$ cat config.mk
export PLATFORM = ihp-sg13g2
export DESIGN_NAME = mem_port_arbiter
export DESIGN_NICKNAME = d
export VERILOG_FILES = /design/src/rtl/mem_port_arbiter.sv
export SDC_FILE = /design/constraint.sdc
export NUM_CORES = 1
export LEC_CHECK = 0
export ABC_AREA = 1
export BUFFER_PORTS_ARGS = -buffer_cell sg13g2_buf_4
export CAP_MARGIN = 20
export CORE_UTILIZATION = 23
export CTS_BUF_LIST = sg13g2_buf_16
export DETAILED_ROUTE_END_ITERATION = 8
export GPL_TIMING_DRIVEN = 0
export SLEW_MARGIN = 25
export SYNTH_ARGS = -nofsm -noshare
export SYNTH_HDL_FRONTEND = slang
export SYNTH_SLANG_ARGS = --single-unit
export TNS_END_PERCENT = 100
$ cat constraint.sdc
create_clock -name Clock -period 3 [get_ports Clock]
set_input_delay 0.3 -clock Clock [delete_from_list [all_inputs] [get_ports Clock]]
set_output_delay 0.3 -clock Clock [all_outputs]
set_load 0.01 [all_outputs]
$ cat src/rtl/mem_port_arbiter.sv
// Two-requester (CPU / DMA) arbiter and access sequencer for a single-port synchronous RAM.
// Optional build macro ARB_CPU_PRIORITY_EN: ties go to the CPU instead of round-robin.
module mem_port_arbiter #(
  parameter int ADDR_W = 9,
  parameter int DATA_W = 32,
  parameter int RD_LAT = 2
) (
  input  logic              Clock,
  input  logic              Reset,
  input  logic              cpu_req,
  input  logic              cpu_we,
  input  logic [ADDR_W-1:0] cpu_addr,
  input  logic [DATA_W-1:0] cpu_wdata,
  output logic              cpu_gnt,
  output logic              cpu_done,
  output logic [DATA_W-1:0] cpu_rdata,
  input  logic              dma_req,
  input  logic              dma_we,
  input  logic [ADDR_W-1:0] dma_addr,
  input  logic [DATA_W-1:0] dma_wdata,
  output logic              dma_gnt,
  output logic              dma_done,
  output logic [DATA_W-1:0] dma_rdata,
  output logic              ram_en,
  output logic              ram_we,
  output logic [ADDR_W-1:0] ram_addr,
  output logic [DATA_W-1:0] ram_wdata,
  input  logic [DATA_W-1:0] ram_rdata,
  output logic              busy
);

  localparam logic [1:0] S_IDLE   = 2'd0;
  localparam logic [1:0] S_ACCESS = 2'd1;
  localparam logic [1:0] S_WAIT   = 2'd2;
  localparam logic [1:0] S_DONE   = 2'd3;

  localparam logic OWN_CPU = 1'b0;
  localparam logic OWN_DMA = 1'b1;

  localparam int LAT_W = 3;

  logic [1:0]       state;
  logic [LAT_W-1:0] lat_cnt;
  logic             owner;
  logic             last_owner;
  logic             pick_dma;

  always_comb begin
    pick_dma = 1'b0;
`ifdef ARB_CPU_PRIORITY_EN
    pick_dma = dma_req && !cpu_req;
`else
    // On a tie, the requester that did not win last time goes next.
    pick_dma = dma_req && (!cpu_req || (last_owner == OWN_CPU));
`endif
  end

  always_ff @(posedge Clock or posedge Reset) begin
    if (Reset) begin
      state      <= S_IDLE;
      lat_cnt    <= '0;
      owner      <= OWN_DMA;
      last_owner <= OWN_DMA;
      cpu_gnt    <= 1'b0;
      cpu_done   <= 1'b0;
      cpu_rdata  <= '0;
      dma_gnt    <= 1'b0;
      dma_done   <= 1'b0;
      dma_rdata  <= '0;
      ram_en     <= 1'b0;
      ram_we     <= 1'b0;
      ram_addr   <= '0;
      ram_wdata  <= '0;
      busy       <= 1'b0;
    end else begin
      case (state)
        S_IDLE: begin
          if (cpu_req || dma_req) begin
            owner  <= pick_dma;
            ram_en <= 1'b1;
            busy   <= 1'b1;
            state  <= S_ACCESS;
            if (pick_dma) begin
              dma_gnt   <= 1'b1;
              ram_we    <= dma_we;
              ram_addr  <= dma_addr;
              ram_wdata <= dma_wdata;
            end else begin
              cpu_gnt   <= 1'b1;
              ram_we    <= cpu_we;
              ram_addr  <= cpu_addr;
              ram_wdata <= cpu_wdata;
            end
          end
        end
        S_ACCESS: begin
          ram_en <= 1'b0;
          if (ram_we) begin
            cpu_gnt  <= 1'b0;
            dma_gnt  <= 1'b0;
            cpu_done <= (owner == OWN_CPU);
            dma_done <= (owner == OWN_DMA);
            state    <= S_DONE;
          end else begin
            lat_cnt <= LAT_W'(RD_LAT - 1);
            state   <= S_WAIT;
          end
        end
        S_WAIT: begin
          if (lat_cnt == '0) begin
            if (owner == OWN_DMA) dma_rdata <= ram_rdata;
            else                  cpu_rdata <= ram_rdata;
            cpu_gnt  <= 1'b0;
            dma_gnt  <= 1'b0;
            cpu_done <= (owner == OWN_CPU);
            dma_done <= (owner == OWN_DMA);
            state    <= S_DONE;
          end else begin
            lat_cnt <= lat_cnt - 1'b1;
          end
        end
        S_DONE: begin
          cpu_done   <= 1'b0;
          dma_done   <= 1'b0;
          last_owner <= owner;
          busy       <= 1'b0;
          state      <= S_IDLE;
        end
        default: state <= S_IDLE;
      endcase
    end
  end

endmodule
==> results of run 1 <==
[layout by cell type (no fill, tap or decap)]
cell and n:
a21o_1 1, inv_2 5, nand2b_1 3, buf_8 13, buf_16 53, buf_4 234
nor2_2 3, nand2_1 131, dfrbpq_1 119, a21oi_1 3, nand2_2 1, nand3_1 7
xnor2_1 1, nor2b_1 2, inv_1 51, buf_1 56, buf_2 9, nor2_1 45
o21ai_1 151
[layout make-up]
cell class / instances / area share
Sequential cell: 119 / 0.374
Multi-Input combinational cell: 348 / 0.183
Clock buffer: 49 / 0.143
Buffer: 32 / 0.0407
Inverter: 47 / 0.0170
Timing Repair Buffer: 284 / 0.240
Clock inverter: 9 / 0.00314
[worst max-delay path, delay by kind of cell, from the launching register on]
| kind | cells | cell delay, ns |
|---|---|---|
| buffers and inverters | 5 | 0.84 |
| AND/OR/NAND/NOR | 2 | 0.21 |
| flip-flops | 1 | 0.20 |
| AO/OA/AOI/OAI | 2 | 0.19 |
[through the flow]
step	worst slack, ns	util	std cells	cell area [um2]
floorplan	0.453	-	546	9580
global placement	-0.588	0.317	777	12900
detailed placement	1.35	0.327	830	13300
CTS	1.40	0.382	888	15600
global route	1.26	0.382	888	15600
finish	1.42	0.382	888	15600
[metal layers]
| metal | global-route usage | wire length, um | vias up |
|---|---|---|---|
| Metal4 | 0 | 451 | 2 |
| Metal1 | - | - | 2544 |
| Metal5 | 0 | 7 | - |
| Metal3 | 0.119 | 14300 | 59 |
| Metal2 | 0.142 | 13100 | 2278 |
[power groups by stage]
stage / Clock (W) / Sequential, W / Combinational (W)
after CTS: 0.00318 / 0.00351 / 0.00236
after detailed placement: 0 / 0.00351 / 0.00235
after global placement: 0 / 0.00352 / 0.00225
after floorplan: 0 / 0.00361 / 0.000881
after global routing: 0.00327 / 0.00357 / 0.00255
final: 0.00315 / 0.00351 / 0.00232
[sequential cells by signal (all words and copies together) (netlist names), 2 cells and up]
signal and cells:
state 2, ram_wdata 32, lat_cnt 3, dma_rdata 32
cpu_rdata 32, ram_addr 9
[Yosys cell counts (all sizes together)]
| master | number | area share |
|---|---|---|
| nand2 | 132 | 0.10 |
| xnor2 | 1 | 0.0015 |
| a21oi | 3 | 0.0028 |
| inv | 47 | 0.028 |
| o21ai | 151 | 0.14 |
| nor2b | 2 | 0.0019 |
| dfrbpq | 119 | 0.61 |
| buf | 32 | 0.066 |
| a21o | 1 | 0.0013 |
| nor2 | 48 | 0.037 |
| nand2b | 3 | 0.0028 |
| nand3 | 7 | 0.0066 |
[worst min path at each step]
stage | endpoint | slack [ns] | startpoint | depth (start not counted)
2_1_floorplan | lat_cnt[2]$_DFFE_PP0P_ | 0.26 | lat_cnt[2]$_DFFE_PP0P_ | 2
3_3_place_gp | lat_cnt[2]$_DFFE_PP0P_ | 0.28 | lat_cnt[2]$_DFFE_PP0P_ | 2
3_5_place_dp | lat_cnt[2]$_DFFE_PP0P_ | 0.28 | lat_cnt[2]$_DFFE_PP0P_ | 2
4_1_cts | cpu_rdata[6]$_DFFE_PP0P_ | 0.16 | ram_rdata[6] | 3
5_1_grt | cpu_rdata[22]$_DFFE_PP0P_ | 0.14 | ram_rdata[22] | 3
6_report | dma_rdata[27]$_DFFE_PP0P_ | 0.20 | ram_rdata[27] | 3
[kinds of logic after synthesis]
kind of cell,synth area share
AO/OA/AOI/OAI,0.147
XOR/XNOR,0.00151
buffers and inverters,0.0939
flip-flops,0.608
AND/OR/NAND/NOR,0.149
==> impl_metrics.tcl, run 1 <==
set metrics [dict create \
    critical_path_class "reg -> reg" \
    grt_remaining_overflow 0 \
    drive_gt1_frac 0.358 \
    hp-class "in -> reg" \
    synth.avg_cell_area_um2 17.6 \
    clock-skew-final_ns 0.0211 \
    nNetsFinal 1001 \
    floorplan.initialDensity 0.235 \
    fmax_mhz 633 \
    die-height_um 239 \
    wl_per_cell_um 31.3 \
    yosys_warnings 1 \
    cap_violations 0 \
    grt_max_degree 17 \
    violations "max-fanout violations" \
    multi_input_area_mm2 0.00285 \
    finalWirelength_mm 27.8 \
    yosysSeqAreaShare 0.608 \
    drtPass1Iterations 4 \
    clkPwrFrac 0.351 \
    track_usage 0.0649 \
    gp_congestion 0.586 \
    ctsHtreeMaxLevel 5 \
    p_leak_nw 1740 \
    hold_slack_ns 0.199 \
    initialDrtViolationCount 159 \
    fin_crit_ns 1.58 \
    switchingPower_w 0.00216 \
    drv_slew 0 \
    r2r_start "state[0]$_DFFE_PP0P_" \
    vdd_drop_max_mv 9.64 \
    synth_seq_cells 119 \
    die_area_mm2 0.0572 \
    cellInternalPower_w 0.00682 \
    cts_sinks 119 \
    ant_nets 0 \
    run_status "finished with violations" \
    r2r_cells 9 \
    slew_headroom 0.838 \
    num_vias 4883 \
    grt_pass1_wl_mm 41.1 \
    first_global_vias 5378 \
    period_share 0.526 \
    cts_root_buf "buf_16" \
    cp_data_required_time_ns 3.14 \
    path_cells "nor2_2 > inv_2 > nor2_2 > buf_8 > buf_1 > buf_16 > buf_1 > o21ai_1 > o21ai_1" \
    hold_violations 0 \
    critPathLaunchType "flip-flop" \
    ys_types 19 \
    tns_ns 0 \
    setup_viol 0 \
    port_buffers 231 \
    clk_pin_slew_worst_paths_ns 0.02 \
    holdBufCountCts 0 \
    rows 53 \
    path_max_fanout 8 \
    switching_share 0.241 \
    crit_start "state[0]$_DFFE_PP0P_" \
    area_delta_synth_final_pct 62.7 \
    worstMarginPinSlew_ns 0.406 \
    cp-end-kind "flip-flop" \
    syn_area_mm2 0.00958 \
    synth_cells 546 \
    cp.arrival_ns 1.72 \
    rr_endpoint "ram_wdata[26]$_DFFE_PP0P_" \
    rrSetupSlack_ns 1.42 \
    drv_fanout 1 \
    fillCellCount 2505 \
    core_area_mm2 0.0408 \
    p_total_w 0.00898 \
    clock_latency_ns 0.29 \
    critPathSlowestCell "buf_1" \
    p_seq_frac 0.390 \
    cts_tree "done" \
    cts-resized-gates 0 \
    cts_buffer_depth 3 \
    cp-endpoint "ram_wdata[26]$_DFFE_PP0P_" \
    via_per_inst 5.50 \
    syn_nets 666 \
    rsz0062_at_grt "no" \
    hpwlAfterDp_mm 21.9 \
    power_density_mw_per_mm2 576 \
    ff_latch_area_mm2 0.00583 \
    die_w_um 239 \
    drc 0 \
    antenna_found_initial 0 \
    cts_setup_buffers 0 \
    max_stage_delay_ns 0.33 \
    pwr-share-comb 0.259 \
    n_antenna_cell 0 \
    cts_made_buffers 49 \
    tap_cells 0 \
    io_pins 232 \
]
(Power assumes the default switching activity.)
==> inputs of run 2 (changes only) <==
Clock period 3 ns to 1.5 ns, I/O delays scaled along.
==> run 2 against run 1 <==
  * The run still ends with max-fanout violations unresolved
  * Clock-buffer cell count stayed put
  * Fmax is 15% higher
  * First-iteration DRC count is 1.3% lower
  * Sequential power is 99% higher
  * Power is 100% higher
  * Largest power group unchanged
==> impl_metrics.tcl, run 2 (same netlist as run 1, synthesis figures left out) <==
set metrics [dict create \
    run_status "finished with violations" \
    violations "max-fanout violations" \
    ant_nets 0 \
    drv_fanout 1 \
    cts_buffer_depth 3 \
    hold_violations 0 \
    use_metal2 0.137 \
    gp_congestion 0.588 \
    final_common_cell "buf_4" \
    drtPass1Iterations 4 \
    die_w_um 239 \
    place_area_mm2 0.0133 \
    critPathSlowestCell "dfrbpq_1" \
    cts_tree "done" \
    fillCellCount 2520 \
    critPathLaunchType "flip-flop" \
    first_global_vias 5363 \
    grt_max_degree 17 \
    rsz0062_at_grt "no" \
    layout_common_cells "buf_4, o21ai_1, nand2_1" \
    floorplan.initialDensity 0.235 \
    metal3_usage 0.121 \
    clk_pin_slew_worst_paths_ns 0.02 \
    drc 0 \
    via_per_inst 5.42 \
    antenna_found_initial 0 \
    drv_slew 0 \
    grt_pass1_wl_mm 41.0 \
    dpl.cell_count 829 \
    slew_headroom 0.897 \
    tap_cells 0 \
    cts-resized-gates 1 \
    rows 53 \
    p_leak_nw 1730 \
    power_density_mw_per_mm2 1150 \
    cts_setup_buffers 0 \
    hp-class "in -> reg" \
    top_regs "cpu_rdata: 32 flops, dma_rdata: 32 flops, ram_wdata: 32 flops" \
    track_usage 0.0642 \
    clock_latency_ns 0.29 \
    worstMarginPinSlew_ns 0.257 \
    finalWirelength_mm 27.4 \
    cap_violations 0 \
    fin_crit_ns 1.37 \
    area_delta_synth_final_pct 62.8 \
    cp-end-kind "flip-flop" \
    cp_data_required_time_ns 1.64 \
    drive_gt1_frac 0.364 \
    setup_viol 0 \
    core_area_mm2 0.0408 \
    fin_area_mm2 0.0156 \
    cts_root_buf "buf_16" \
    holdBufCountCts 0 \
    grt_remaining_overflow 0 \
    num_vias 4811 \
    die-height_um 239 \
    fin_cells 887 \
    critical_path_class "reg -> reg" \
    nNetsFinal 1000 \
    wl_per_cell_um 30.9 \
    die_area_mm2 0.0572 \
    port_buffers 231 \
    path_max_fanout 8 \
    io_pins 232 \
    max_stage_delay_ns 0.20 \
    vdd_drop_max_mv 9.43 \
    hpwlAfterDp_mm 21.7 \
    n_antenna_cell 0 \
    cts_sinks 119 \
    cp.arrival_ns 1.51 \
    path_cells "nor2_2 > inv_2 > nor2_2 > buf_8 > buf_4 > buf_16 > buf_1 > o21ai_1 > o21ai_1" \
    busiest_layer "Metal2" \
    initialDrtViolationCount 157 \
    grt_use_metal4 0 \
    cts_made_buffers 49 \
    fmax_mhz 729 \
    ctsHtreeMaxLevel 5 \
    clock-skew-final_ns 0.00860 \
    period_share 0.914 \
]
run 2: changes by cell type in the layout (fill, tap and decap cells not counted), sizes merged:
cell  previous run  this run
buf            365       364
run 2: per-layer routing:
layer,wire (um),up-vias,part of all wire
Metal5,40,-,0.0015
Metal4,127,2,0.0046
Metal3,14400,29,0.53
Metal2,12800,2237,0.47
Metal1,-,2543,-
run 2: through the flow:
stage          total power [W]  TNS, ns   util  hold WS [ns]  worst slack (ns)
5_1_grt                 0.0187        0  0.383        0.0364          0.000713
3_5_place_dp            0.0117    -3.35  0.327         0.283            -0.148
2_1_floorplan          0.00896        0      -         0.262            0.0986
3_3_place_gp            0.0115   -51.52  0.317         0.280            -0.514
4_1_cts                 0.0181        0  0.382        0.0354            0.0204
6_report                0.0179        0  0.383        0.0600             0.129
run 2: worst max-delay path: cells and delay by family (launching register included):
| family | cells | cell delay, ns |
|---|---|---|
| buf+inv | 5 | 0.60 |
| compound gates | 2 | 0.22 |
| simple gates | 2 | 0.22 |
| flops | 1 | 0.20 |
run 2: where the power goes:
group | internal [W] | switching, W
logic | 0.00244 | 0.00217
registers | 0.00645 | 0.000553
clock network | 0.00474 | 0.00158
total | 0.0136 | 0.00430
run 2: cell type report:
type,count,area (um2),area share
clock buffers,49,2220,0.142
inverters,47,267,0.0171
flip-flops and latches,119,5830,0.374
multi-input cells,348,2850,0.183
repair buffers,283,3740,0.240
clock inverters,9,49.0,0.00314
plain buffers,32,635,0.0407
run 2: path summary, 6_finish.rpt:
kind                                      startpoint                   endpoint  slack (ns)  cells after the start
max                             state[1]$_DFFE_PP0P_    ram_addr[0]$_DFFE_PP0P_        0.13                      9
min                                     ram_rdata[1]   dma_rdata[1]$_DFFE_PP0P_        0.06                      3
max reg2reg                     state[1]$_DFFE_PP0P_    ram_addr[0]$_DFFE_PP0P_        0.13                      9
min reg2reg                dma_rdata[12]$_DFFE_PP0P_  dma_rdata[12]$_DFFE_PP0P_        0.29                      2
max in group asynchronous                      Reset  ram_wdata[13]$_DFFE_PP0P_        0.16                      7
min in group asynchronous                      Reset  ram_wdata[24]$_DFFE_PP0P_        0.26                      3
==> inputs of run 3 (changes only) <==
Clock period 1.5 ns to 1.1 ns, I/O delays scaled along.
==> run 3 against run 2 <==
  * The flow still finishes with violations (max-fanout violations)
  * Hold slack got worse by 0.037 ns
  * Sequential share of layout area decreased by 1.8 points
  * Final cell count increased by 3.3%
  * Fmax increased by 30%
  * Clock skew decreased by 0.0019 ns
  * Final area increased by 5.0%
  * Global-route usage increased by 0.084 points
  * Critical path depth unchanged
  * Flip-flop and latch count unchanged
  * Clock-buffer cell count unchanged
  * Clock power increased by 36%
  * Worst setup slack got worse by 0.087 ns
  * Critical endpoint is now dma_rdata[4]$_DFFE_PP0P_
  * Largest cell class unchanged
  * Largest power group unchanged
==> impl_metrics.tcl, run 3 (same netlist as run 1, synthesis figures left out) <==
set metrics [dict create \
    p_leak_nw 1710 \
    grt_pass1_wl_mm 41.4 \
    dpl.cell_count 829 \
    core_area_mm2 0.0408 \
    die-height_um 239 \
    crit_start "lat_cnt[0]$_DFFE_PP0P_" \
    grt_remaining_overflow 0 \
    final_common_cell "buf_4" \
    path_max_fanout 8 \
    slew_headroom 0.897 \
    setup_viol 0 \
    cts_sinks 119 \
    power_density_mw_per_mm2 1530 \
    r2r_start "lat_cnt[0]$_DFFE_PP0P_" \
    die_w_um 239 \
    hpwlAfterDp_mm 21.7 \
    critPathLaunchType "flip-flop" \
    ctsHtreeMaxLevel 5 \
    hp-class "in -> reg" \
    clock-skew-final_ns 0.00667 \
    via_per_inst 5.40 \
    metal3_usage 0.118 \
    grt_use_metal4 0 \
    cts_root_buf "buf_16" \
    tap_cells 0 \
    wl_per_cell_um 30.8 \
    layout_common_cells "buf_4, o21ai_1, nand2_1" \
    vdd_drop_max_mv 14.3 \
    fmax_mhz 944 \
    hold_slack_ns 0.0226 \
    gp_congestion 0.588 \
    fin_crit_ns 1.06 \
    grt_max_degree 17 \
    place_area_mm2 0.0133 \
    run_status "finished with violations" \
    track_usage 0.0651 \
    period_share 0.963 \
    rsz0062_at_grt "yes" \
    initialDrtViolationCount 171 \
    hold_violations 0 \
    drc 0 \
    cp.arrival_ns 1.20 \
    finalWirelength_mm 28.2 \
    critical_path_class "reg -> reg" \
    drv_slew 0 \
    use_metal2 0.144 \
    cp-end-kind "flip-flop" \
    clock_latency_ns 0.28 \
    clk_pin_slew_worst_paths_ns 0.02 \
    cp_data_required_time_ns 1.24 \
    worstMarginPinSlew_ns 0.258 \
    antenna_found_initial 0 \
    busiest_layer "Metal2" \
    ant_nets 0 \
    violations "max-fanout violations" \
    num_vias 4944 \
    fin_area_mm2 0.0164 \
    cts_made_buffers 49 \
    min_from "ram_rdata[0]" \
    port_buffers 231 \
    floorplan.initialDensity 0.235 \
    n_antenna_cell 0 \
    first_global_vias 5494 \
    cts_buffer_depth 3 \
    io_pins 232 \
    rows 53 \
    drive_gt1_frac 0.389 \
    top_regs "cpu_rdata: 32 flops, dma_rdata: 32 flops, ram_wdata: 32 flops" \
    drv_fanout 1 \
    die_area_mm2 0.0572 \
    nNetsFinal 1029 \
    drtPass1Iterations 4 \
    cap_violations 0 \
    cts_tree "done" \
    area_delta_synth_final_pct 71.0 \
    fin_cells 916 \
]
-- run 3: stage by stage --
| stage | setup slack, ns | power [W] | util | TNS, ns |
|---|---|---|---|---|
| 2_1_floorplan | 0.248 | 0.0122 | - | 0 |
| 3_3_place_gp | -0.0965 | 0.0157 | 0.317 | -8.62 |
| 3_5_place_dp | -0.502 | 0.0160 | 0.327 | -38.36 |
| 4_1_cts | 0.000249 | 0.0249 | 0.394 | 0 |
| 5_1_grt | -0.0455 | 0.0262 | 0.402 | -0.103 |
| 6_report | 0.0410 | 0.0251 | 0.402 | 0 |
-- run 3: worst paths after layout --
path	endpoint	slack, ns	cells after the start
max in group asynchronous	cpu_rdata[15]$_DFFE_PP0P_	0.19	6
min in group asynchronous	dma_rdata[3]$_DFFE_PP0P_	0.21	3
worst max-delay path	dma_rdata[4]$_DFFE_PP0P_	0.04	9
worst max register to register	dma_rdata[4]$_DFFE_PP0P_	0.04	9
worst min register to register	cpu_rdata[24]$_DFFE_PP0P_	0.29	2
worst min-delay path	cpu_rdata[0]$_DFFE_PP0P_	0.02	3
-- run 3: layer usage --
layer	vias to the layer above	wire, um
Metal4	2	116
Metal5	-	3
Metal2	2305	13900
Metal1	2604	-
Metal3	33	14200
-- run 3: area by class of cell --
type	instances	area, um2
inverters	47	279
flip-flops and latches	119	5840
multi-input cells	348	2860
repair buffers	312	4490
clock inverters	9	49.0
clock buffers	49	2220
plain buffers	32	657
fillers	2429	24400
-- run 3: where the power goes --
group	total (W)	switching [W]	internal, W
Clock	0.00859	0.00213	0.00646
Sequential	0.00959	0.000776	0.00881
Combinational	0.00690	0.00311	0.00378
-- run 3: what timing repair did --
item	4_1_cts	5_1_grt
hold buffers	19	0
pin swaps	7	12
endpoints found under the hold margin	24	0
endpoints found under the setup margin	116	102
setup buffers	3	7
gates resized for setup	40	35
-- run 3: worst max-delay path, stage by stage (launching register included) --
cell and delay (ns):
dfrbpq_2 0.19, nor2_2 0.08, nand2_2 0.06, inv_2 0.04
nand3_1 0.08, buf_4 0.11, buf_16 0.08, buf_8 0.08
buf_8 0.08, o21ai_1 0.11
